[config.mk]
export PLATFORM = asap7
export DESIGN_NAME = score_keeper
export DESIGN_NICKNAME = d
export VERILOG_FILES = /design/src/rtl/score_keeper.sv
export SDC_FILE = /design/constraint.sdc
export NUM_CORES = 1
export LEC_CHECK = 0
export BUFFER_PORTS_ARGS = -buffer_cell BUFx2_ASAP7_75t_R
export CAP_MARGIN = 0
export CORE_MARGIN = 1
export CORE_UTILIZATION = 55
export CORNER = WC
export CTS_BUF_LIST = BUFx8_ASAP7_75t_R
export CTS_CLUSTER_SIZE = 30
export DETAILED_ROUTE_END_ITERATION = 8
export GPL_ROUTABILITY_DRIVEN = 0
export PLACE_DENSITY = 0.85
export SYNTH_ARGS = -nofsm -noshare
export SYNTH_HDL_FRONTEND = slang
export SYNTH_SLANG_ARGS = --single-unit
[constraint.sdc]
# times in ps, capacitances in fF
create_clock -name clk -period 2160 [get_ports clk]
set_input_delay 432 -clock clk [delete_from_list [all_inputs] [get_ports clk]]
set_output_delay 432 -clock clk [all_outputs]
set_load 2 [all_outputs]
[src/rtl/score_keeper.sv]
// Game score accumulator: event awards, ghost-combo multiplier, 4-digit saturation,
// high-score tracking and a once-per-game extra-life pulse.
package game_pkg;
    typedef enum logic [1:0] {
        GAME_MODE_LOADING = 2'd0,
        GAME_MODE_READY   = 2'd1,
        GAME_MODE_PLAY    = 2'd2,
        GAME_MODE_FAIL    = 2'd3
    } game_mode_t;
endpackage

module score_keeper
    import game_pkg::*;
#(
    parameter int unsigned SCORE_MAX      = 9999,
    parameter int unsigned PELLET_PTS     = 10,
    parameter int unsigned POWER_PTS      = 50,
    parameter int unsigned FRUIT_PTS      = 100,
    parameter int unsigned GHOST_BASE_PTS = 200,
    parameter int unsigned EXTRA_LIFE_AT  = 5000
) (
    input  logic        clk,
    input  logic        rst_n,
    input  game_mode_t  MODE,
    input  logic        pellet_eaten,
    input  logic        power_eaten,
    input  logic        fruit_eaten,
    input  logic        ghost_eaten,
    input  logic        power_expired,
    output logic [15:0] score,
    output logic [15:0] high_score,
    output logic [15:0] ghost_pts,
    output logic        extra_life,
    output logic        new_high
);

    logic [1:0]  combo, combo_used, combo_nxt;
    logic        life_given;
    game_mode_t  prev_mode;
    logic        playing, ready_entry, life_hit;
    logic [15:0] ghost_award, score_nxt;
    logic [16:0] award_sum, raw_sum;

    assign playing     = (MODE != GAME_MODE_LOADING) && (MODE != GAME_MODE_READY) &&
                         (MODE != GAME_MODE_FAIL);
    assign ready_entry = (MODE == GAME_MODE_READY) && (prev_mode != GAME_MODE_READY);

    // A power pellet eaten alongside a ghost restarts the chain for that same ghost.
    assign combo_used  = power_eaten ? 2'd0 : combo;
    assign ghost_award = 16'(GHOST_BASE_PTS << combo_used);

    always_comb begin
        combo_nxt = combo;
        if (power_eaten)
            combo_nxt = ghost_eaten ? 2'd1 : 2'd0;
        else if (power_expired)
            combo_nxt = 2'd0;
        else if (ghost_eaten && combo != 2'd3)
            combo_nxt = combo + 2'd1;
    end

    assign award_sum = (pellet_eaten ? 17'(PELLET_PTS) : 17'd0)
                     + (power_eaten  ? 17'(POWER_PTS)  : 17'd0)
                     + (fruit_eaten  ? 17'(FRUIT_PTS)  : 17'd0)
                     + (ghost_eaten  ? {1'b0, ghost_award} : 17'd0);
    assign raw_sum   = {1'b0, score} + award_sum;
    assign score_nxt = (raw_sum > 17'(SCORE_MAX)) ? 16'(SCORE_MAX) : raw_sum[15:0];
    assign life_hit  = !life_given && (score < 16'(EXTRA_LIFE_AT)) &&
                       (score_nxt >= 16'(EXTRA_LIFE_AT));

    always_ff @(posedge clk or negedge rst_n) begin
        if (!rst_n) begin
            score      <= '0;
            high_score <= '0;
            ghost_pts  <= '0;
            extra_life <= 1'b0;
            new_high   <= 1'b0;
            combo      <= '0;
            life_given <= 1'b0;
            prev_mode  <= GAME_MODE_LOADING;
        end else begin
            prev_mode  <= MODE;
            extra_life <= 1'b0;
            if (score > high_score) begin
                high_score <= score;
                new_high   <= 1'b1;
            end
            // A fresh game wipes per-game state; the high score survives.
            if (ready_entry) begin
                score      <= '0;
                combo      <= '0;
                ghost_pts  <= '0;
                life_given <= 1'b0;
                new_high   <= 1'b0;
            end else if (playing) begin
                score <= score_nxt;
                combo <= combo_nxt;
                if (ghost_eaten)
                    ghost_pts <= ghost_award;
                if (life_hit) begin
                    extra_life <= 1'b1;
                    life_given <= 1'b1;
                end
            end
        end
    end

endmodule

After elaboration in Yosys (flattened, before gate mapping)
Index checks and enable logic that the tools add are counted.
Storage, ports and cells
  flip-flop bits (word level): 55
  bits of input ports: 9
  output and inout bits: 50
  logic and storage cells: 64
Operators by class
  add/subtract/negate cells: 5
  magnitude comparators: 4
  equality and inequality tests: 5
  shift operators: 1
  multiplexer cells: 25
  reduce and logical (&&, ||, !) cells: 16
Operator list (count)
  two-way mux 16 bit: 7
  adder 16 x 17 -> 17 bit: 1
  adder 8 x 16 -> 17 bit: 1
  > comparator 17 x 14 -> 1 bit (second input constant): 1
  >= comparator 16 x 13 -> 1 bit (second input constant): 1
  > comparator 16 bit: 1
  less-than comparator 16 x 13 -> 1 bit (second input constant): 1
  << shifter 8 x 2 -> 16 bit (first input constant): 1
  two-way mux 2 bit: 6
  nonzero test 2 bit: 5
  two-way mux 1 bit: 9
  adder 7 x 7 -> 8 bit: 1
  adder 4 x 6 -> 7 bit: 1
  two-way mux 7 bit: 1
  logical AND 1 bit: 6
  two-way mux 6 bit: 1
  AND reduction 2 bit: 3
  two-way mux 4 bit: 1
  != test 2 x 1 -> 1 bit (second input constant): 2
  != test 2 bit (second input constant): 2
  nonzero test 4 bit: 1
  adder 2 x 1 -> 2 bit (second input constant): 1
  == test 2 x 1 -> 1 bit (second input constant): 1
  logical NOT 1 bit: 1

Longest topological paths before layout
Gate-level depths: netlist (run 1).
  depth after elaboration: 12
  mapped depth: 18
  mapped depth without buffers: 16

Worst setup path before layout (run 1)
OpenSTA, ideal clock, no wires.
  path kind: input port to flip-flop
  start: in power_eaten
  end: reg score[2]
  library setup time: 34.1 ps
  data arrival time: 1229.6 ps
  required time: 2125.9 ps
  setup slack: 896.4 ps
  cell stages on the path: 17
  buffers on the path: 1
  cells stage by stage: INVx2 > AND2x2 > NAND2x1 > FAx1 > OR2x2 > AND2x2 > FAx1 > INVx1 > AO221x1 > AO32x1 > AO21x1 > OA221x2 > NAND2x1 > OA211x2 > OA31x2 > BUFx6f > OA22x2
On the way
  longest elaborated chain between the ends: 9
RTL lines
  from (decl): RTL line 26  | input logic power_eaten,
  two-way mux 6 bit or two-way mux 2 bit (tied branches): RTL line 63, 49
  adder 4 x 6 -> 7 bit or << shifter 8 x 2 -> 16 bit (tied branches): RTL line 63, 50
  adder 7 x 7 -> 8 bit or two-way mux 16 bit (tied branches): RTL line 64, 65
  adder 8 x 16 -> 17 bit *: RTL line 65  | + (ghost_eaten ? {1'b0, ghost_award} : 17'd0);
  adder 16 x 17 -> 17 bit *: RTL line 66  | assign raw_sum = {1'b0, score} + award_sum;
  > comparator 17 x 14 -> 1 bit: RTL line 67  | assign score_nxt = (raw_sum > 17'(SCORE_MAX)) ? 16'(SCORE_MAX) : raw_sum[15:0];
  two-way mux 16 bit *: RTL line 67
  two-way mux 16 bit *: RTL line 95  | end else if (playing) begin
  two-way mux 16 bit *: RTL line 89  | if (ready_entry) begin
  to (signal assigned): RTL line 96  | score <= score_nxt;
  to (decl): RTL line 30  | output logic [15:0] score,
Every way passes the cells marked *; elsewhere a longest branch is shown, timed or not. The select of a mux whose other input is x is not followed.
A chain may end at the register's enable or synchronous reset.

Worst setup path in the final report (run 1)
  start: in power_eaten
  end: reg score[0]
The elaborated chain is that of the path after synthesis.

==> impl_metrics.env, run 1 <==
export IMPL_drive_gt1_share_pct=37.8
export IMPL_avgSynthCellArea_um2=0.129
export IMPL_finalClockSkew_ps=3.90
export IMPL_placementRows=36
export IMPL_wl_um=1100
export IMPL_ys_ff_latch=43
export IMPL_cts_max_level=2
export IMPL_drt_first_iter_violations=102
export IMPL_crit_type="primary input to flop"
export IMPL_clk_latency_ps=69
export IMPL_rsz0062_at_grt="no"
export IMPL_cts_tree="done"
export IMPL_io_buffers=46
export IMPL_grt_pass1_wl_um=1790
export IMPL_fin_crit_ps=1344
export IMPL_setup_worst_path_start="power_eaten"
export IMPL_nNetsFinal=512
export IMPL_rr_startpoint="combo[0]"
export IMPL_end_kind="flop"
export IMPL_powerDensity_nw_per_um2=1800
export IMPL_hold_violations=0
export IMPL_diodes=0
export IMPL_tightest_slew_ps=231
export IMPL_hpwlAfterDp_um=891
export IMPL_cts_setup_buffers=0
export IMPL_async_reset_ff_share_pct=100
export IMPL_drt_first_pass_iters=4
export IMPL_pre_cts_slack_ps=748
export IMPL_wl_per_cell_um=1.94
export IMPL_status="completed"
export IMPL_drc_errors=0
export IMPL_ys_seq_area_share_pct=29.3
export IMPL_wl_m3_um=567
export IMPL_track_usage_pct=9.15
export IMPL_cp_max_fo=13
export IMPL_ys_types=51
export IMPL_initial_core_util_pct=57.3
export IMPL_max_freq_ghz=0.744
export IMPL_fin_hold_ws_ps=88.3
export IMPL_worst_setup_path_start_kind="primary input"
export IMPL_fill_cells=556
export IMPL_clkTransAtPathRegs_ps=24
export IMPL_setup_ws_ps=816
export IMPL_critPathRequiredTime_ps=2198
export IMPL_wirelength_m2_um=391
export IMPL_cts_hold_buf=0
export IMPL_crit_arrival_ps=1383
export IMPL_boundaryPins=59
export IMPL_wl_m4_um=122
export IMPL_ys_flop_type="DFFASRHQNx1"
export IMPL_maxCapViolCount=0
export IMPL_cts_buffers_inserted=5
export IMPL_cts_root_buf="BUFx8"
export IMPL_ant_nets=0
export IMPL_vias=4070
export IMPL_worstHoldStart="high_score[13]"
export IMPL_grt_pass1_vias=3735
export IMPL_chipWidth_um=12.1
export IMPL_via_per_inst=7.18
export IMPL_clockBufferDepth=2
export IMPL_area_growth_pct=9.09
export IMPL_dieArea_um2=145
export IMPL_ir_worst_vdd_mv=0.901
export IMPL_period_share_pct=62.2
export IMPL_core_area_um2=97.1
export IMPL_clock_sinks=43
export IMPL_finalMaxSlewViolations=0
export IMPL_syn_instance_count=432
export IMPL_setup_violations=0
export IMPL_total_leakage_power_nw=625
export IMPL_dieHeight_um=12.1
export IMPL_max_slew_margin_rel_pct=27.8
export IMPL_grt_ovfl_total=0
export IMPL_setup_tns_ps=0
export IMPL_cts_resized=0
export IMPL_synth_area_um2=55.6
export IMPL_grt_max_degree=32
export IMPL_min_path_type="flop to flop"
export IMPL_yosysWarnings=1
area by class of cell:
type | count | area, µm² | share of cell area [%]
Clock buffer | 5 | 0.875 | 1.44
Clock inverter | 2 | 0.117 | 0.192
Inverter | 62 | 2.93 | 4.83
Multi-Input combinational cell | 281 | 32.5 | 53.6
Sequential cell | 43 | 16.3 | 26.9
Tap cell | 72 | 2.10 | 3.46
Tie cell | 55 | 2.41 | 3.96
Timing Repair Buffer | 47 | 3.43 | 5.64
power by group:
group          internal (W)  switching (W)
Clock            0.00000639     0.00000606
Sequential        0.0000221     0.00000717
Combinational     0.0000351      0.0000318
worst paths after layout:
check / end / slack [ps] / cells past startpoint
hold reg to reg: high_score[13] / 88 / 1
min in group asynchronous: high_score[4] / 366 / 1
setup reg to reg: score[0] / 1080 / 16
hold / removal: high_score[13] / 88 / 1
setup / recovery: score[0] / 816 / 17
max in group asynchronous: combo[0] / 1629 / 2
Yosys cell counts, types with 5 or more instances:
library cell	instances	area share [%]
AO32x1	9	1.9
XOR2x2	5	1.4
OA211x2	17	3.6
INVx2	6	0.63
INVx1	54	4.2
OAI22x1	5	1.3
AND3x1	16	2.5
XNOR2x2	19	5.5
OA21x2	27	5.0
BUFx2	31	4.1
DFFASRHQNx1	43	29
AO221x1	6	1.6
AND4x1	7	1.3
AO21x1	19	3.0
FAx1	8	2.9
MAJx2	9	2.1
BUFx3	8	1.3
NAND2x1	28	4.4
AND2x2	22	3.5
OAI21x1	5	1.0
NOR2x1	11	1.7
OR2x2	9	1.4
OR3x1	17	2.7
registers in the layout, indices dropped and copies added, names as in the netlist:
name        count
life_given      1
combo           2
prev_mode       2
ghost_pts       8
new_high        1
extra_life      1
score          14
high_score     14
logic make-up (layout without fill, tap and decap cells):
group | after synthesis | in the layout | share of synthesized area, %
fa+ha+maj | 17 | 17 | 5.06
simple gates | 123 | 123 | 20.3
other cells | 2 | 55 | 0.157
flops | 43 | 43 | 29.3
buf+inv | 106 | 116 | 12.1
compound gates | 115 | 115 | 25.6
xor+xnor | 26 | 26 | 7.55
metrics by stage:
step | power, W | utilization (%) | cell area [µm²] | cells
floorplan | 0.0000877 | - | 58.0 | 485
global placement | 0.0000958 | 61.5 | 59.7 | 560
detailed placement | 0.0000969 | 61.5 | 59.7 | 560
CTS | 0.000109 | 62.5 | 60.7 | 567
global route | 0.000114 | 62.5 | 60.7 | 567
finish | 0.000109 | 62.5 | 60.7 | 567
routing by layer:
layer | share of wire [%] | track usage (%)
M4 | 11 | 2.12
M2 | 35 | 21.3
M7 | 0 | 0
M5 | 1.9 | 1.57
M6 | 0 | 0
M3 | 51 | 19.3
worst max-delay path: stages:
cell and delay [ps]:
BUFx2 48, INVx2 59, AND2x2 56, NAND2x1 29, FAx1 144, OR2x2 68
AND2x2 36, FAx1 63, INVx1 25, AO221x1 54, AO32x1 63, AO21x1 41
OA221x2 57, NAND2x1 23, OA211x2 48, OA31x2 76, OA211x2 56
layout by cell type, fill, tap and decap left out, types with 5 or more instances in the layout:
cell | Yosys | routed
TIELOx1 | 1 | 12
OR2x2 | 9 | 9
AND4x1 | 7 | 7
BUFx8 | 0 | 5
BUFx2 | 31 | 47
OAI22x1 | 5 | 5
NAND2x1 | 28 | 28
AO32x1 | 9 | 9
NOR2x1 | 11 | 11
FAx1 | 8 | 8
AND2x2 | 22 | 22
XOR2x2 | 5 | 5
DFFASRHQNx1 | 43 | 43
OA21x2 | 27 | 27
AO21x1 | 19 | 19
TIEHIx1 | 1 | 43
AO221x1 | 6 | 6
AND3x1 | 16 | 16
MAJx2 | 9 | 9
INVx2 | 6 | 6
OAI21x1 | 5 | 5
OA211x2 | 17 | 17
INVx1 | 54 | 55
XNOR2x2 | 19 | 19
OR3x1 | 17 | 17
Note: power is estimated with default switching activity, not from simulation.
==> run 2: changes to the inputs <==
Settings changed: ABC_AREA set to 1, CORE_UTILIZATION 55 to 54, PLACE_DENSITY 0.85 to 0.87.
Clock period 2160 ps to 1104 ps, I/O delays scaled along.
==> run 2 against run 1 <==
Sequential cell count stayed put. Synthesized area is 3.7% higher. Critical path depth up 6. Die area increased by 4.7%. Cell area grew 6.1%. Sequential power up 67%. Utilization is 0.32 points higher. Non-clock buffer count up 15. Clock power grew 120%. Combinational power increased by 140%. Sequential share of layout area shrank 1.5 points. Largest cell class unchanged.
==> impl_metrics.env, run 2 <==
export IMPL_drt_first_iter_violations=35
export IMPL_cts_hold_buf=0
export IMPL_seqCellArea_um2=16.3
export IMPL_worst_setup_path_start_kind="primary input"
export IMPL_synth_area_um2=57.7
export IMPL_core_area_um2=102
export IMPL_wirelength_m2_um=365
export IMPL_multiInputGateArea_um2=33.7
export IMPL_grt_max_degree=28
export IMPL_cts_resized=0
export IMPL_pwr_share_comb_pct=68.0
export IMPL_swShare_pct=49.7
export IMPL_end_kind="flop"
export IMPL_fin_hold_ws_ps=87.4
export IMPL_wl_per_cell_um=1.83
export IMPL_synth_top_cell_by_area="DFFASRHQNx1"
export IMPL_max_slew_margin_rel_pct=41.0
export IMPL_ir_worst_vdd_mv=1.33
export IMPL_cp_max_fo=8
export IMPL_tightest_slew_ps=189
export IMPL_cts_root_buf="BUFx8"
export IMPL_dieHeight_um=12.3
export IMPL_total_power_w=0.000238
export IMPL_hold_violations=0
export IMPL_cts_setup_buffers=0
export IMPL_grt_pass1_vias=4166
export IMPL_ant_nets=0
export IMPL_clk_latency_ps=70
export IMPL_most_common_layout_cells="INVx1, BUFx2, NOR2x1, DFFASRHQNx1, TIEHIx1"
export IMPL_finalMaxSlewViolations=0
export IMPL_fin_area_um2=64.4
export IMPL_ys_seq_area_share_pct=28.2
export IMPL_total_leakage_power_nw=645
export IMPL_clockBufferDepth=2
export IMPL_wl_um=1150
export IMPL_switchingPower_w=0.000119
export IMPL_crit_arrival_ps=1087
export IMPL_async_reset_ff_share_pct=100
export IMPL_final_common_cell="INVx1"
export IMPL_fin_crit_ps=1047
export IMPL_finalClockSkew_ps=3.79
export IMPL_clkTransAtPathRegs_ps=26
export IMPL_vias=4155
export IMPL_synth_top_area_share_pct=28.2
export IMPL_max_freq_ghz=0.955
export IMPL_powerDensity_nw_per_um2=3700
export IMPL_clock_sinks=43
export IMPL_period_share_pct=94.9
export IMPL_drt_first_pass_iters=4
export IMPL_ys_ff_latch=43
export IMPL_r2r_setup_slack_ps=75
export IMPL_chipWidth_um=12.3
export IMPL_status="completed"
export IMPL_synth_common_cells="INVx1, NOR2x1, DFFASRHQNx1"
export IMPL_dieArea_um2=152
export IMPL_ys_types=35
export IMPL_syn_instance_count=476
export IMPL_fill_cells=554
export IMPL_cts_buffers_inserted=5
export IMPL_place_area_um2=63.2
export IMPL_p_int_w=0.000119
export IMPL_grt_pass1_wl_um=1890
export IMPL_nNetsFinal=573
export IMPL_reg_largest_list="high_score (14), score (14), ghost_pts (8)"
export IMPL_boundaryPins=59
export IMPL_wl_m3_um=621
export IMPL_rr_startpoint="combo[1]"
export IMPL_grt_ovfl_total=0
export IMPL_area_growth_pct=11.6
export IMPL_initial_core_util_pct=56.3
export IMPL_diodes=0
export IMPL_finalCoreUtilization_pct=62.8
export IMPL_power_frac_seq_pct=20.5
export IMPL_hpwlAfterDp_um=965
export IMPL_yosys_top_cells_area="DFFASRHQNx1, NOR2x1, OAI21x1"
export IMPL_wl_m4_um=129
export IMPL_placementRows=37
export IMPL_cts_max_level=2
export IMPL_maxCapViolCount=0
export IMPL_crit_type="primary input to flop"
export IMPL_drive_gt1_share_pct=23.7
export IMPL_power_frac_clock_pct=11.5
export IMPL_via_per_inst=6.58
export IMPL_critPathRequiredTime_ps=1144
export IMPL_rsz0062_at_grt="no"
export IMPL_drc_errors=0
export IMPL_io_buffers=46
export IMPL_cts_tree="done"
export IMPL_setup_violations=0
export IMPL_min_path_type="flop to flop"
export IMPL_worstHoldStart="life_given"
export IMPL_ys_flop_type="DFFASRHQNx1"
export IMPL_setup_worst_path_start="power_eaten"
export IMPL_avgSynthCellArea_um2=0.121
export IMPL_synth_most_common_cell="INVx1"
export IMPL_track_usage_pct=9.43
export IMPL_yosysWarnings=1
## run 2: changes by cell type after synthesis, sizes merged, moves of 14 or more
cell,previous run,this run
OA211,17,3
AOI21,4,24
OAI21,5,32
XOR2,6,20
XNOR2,20,6
INV,62,92
OR3,18,4
OA21,27,9
NOR2,11,58
## run 2: worst max-delay path: stages
cell and delay [ps]:
BUFx2 43, INVx1 35, BUFx2 46, FAx1 51, FAx1 119, INVx1 56, NAND3x1 24, NAND2x1 34
INVx1 24, OAI21x1 15, OAI21x1 23, XOR2x2 59, NOR3x1 34, NAND2x1 36, INVx1 21, NOR2x1 20
AOI21x1 17, NAND2x1 22, AOI21x1 35, BUFx2 60, INVx2 24, OA21x2 35, AO21x1 26
## run 2: cells by family after synthesis
group / synth area share (%)
other: 0.152
AND/OR/NAND/NOR: 25.1
adder cells (fa/ha/maj): 3.06
XOR/XNOR: 7.25
buffers and inverters: 13.2
AO/OA/AOI/OAI: 23.0
flip-flops: 28.2
## run 2: power by group through the flow
| stage | Combinational, W | Clock, W | Sequential (W) |
|---|---|---|---|
| floorplan | 0.000144 | 0 | 0.0000462 |
| global placement | 0.000159 | 0 | 0.0000493 |
| detailed placement | 0.000162 | 0 | 0.0000494 |
| CTS | 0.000162 | 0.0000276 | 0.0000488 |
| global route | 0.000170 | 0.0000288 | 0.0000495 |
| finish | 0.000162 | 0.0000274 | 0.0000488 |
## run 2: cell type report
type	instances	share of cell area, %
multi-input cells	297	52.3
clock inverters	3	0.453
flip-flops and latches	43	25.3
tie cells	55	3.74
clock buffers	5	1.36
repair buffers	62	7.02
inverters	92	6.43
well taps	74	3.35
## run 2: final timing paths
kind                              end  depth (start not counted)
min in group asynchronous  extra_life                          1
max in group asynchronous    score[3]                          2
min reg2reg                life_given                          1
min                        life_given                          1
max                          score[9]                         23
max reg2reg                  score[9]                         21
## run 2: layer usage
layer,share of wire (%),up-vias,track usage (%)
M7,0,-,0
M6,0,0,0
M5,3.0,0,1.78
M4,11,44,2.94
M3,54,284,21.8
M2,32,2244,19.0
M1,-,1583,-
## run 2: through the flow
stage          worst slack [ps]  std cells  setup TNS (ps)
6_report                   56.7        631               0
5_1_grt                    22.1        631               0
4_1_cts                    57.7        631               0
3_5_place_dp              -19.8        623           -75.8
3_3_place_gp               11.8        623               0
2_1_floorplan              15.3        529               0
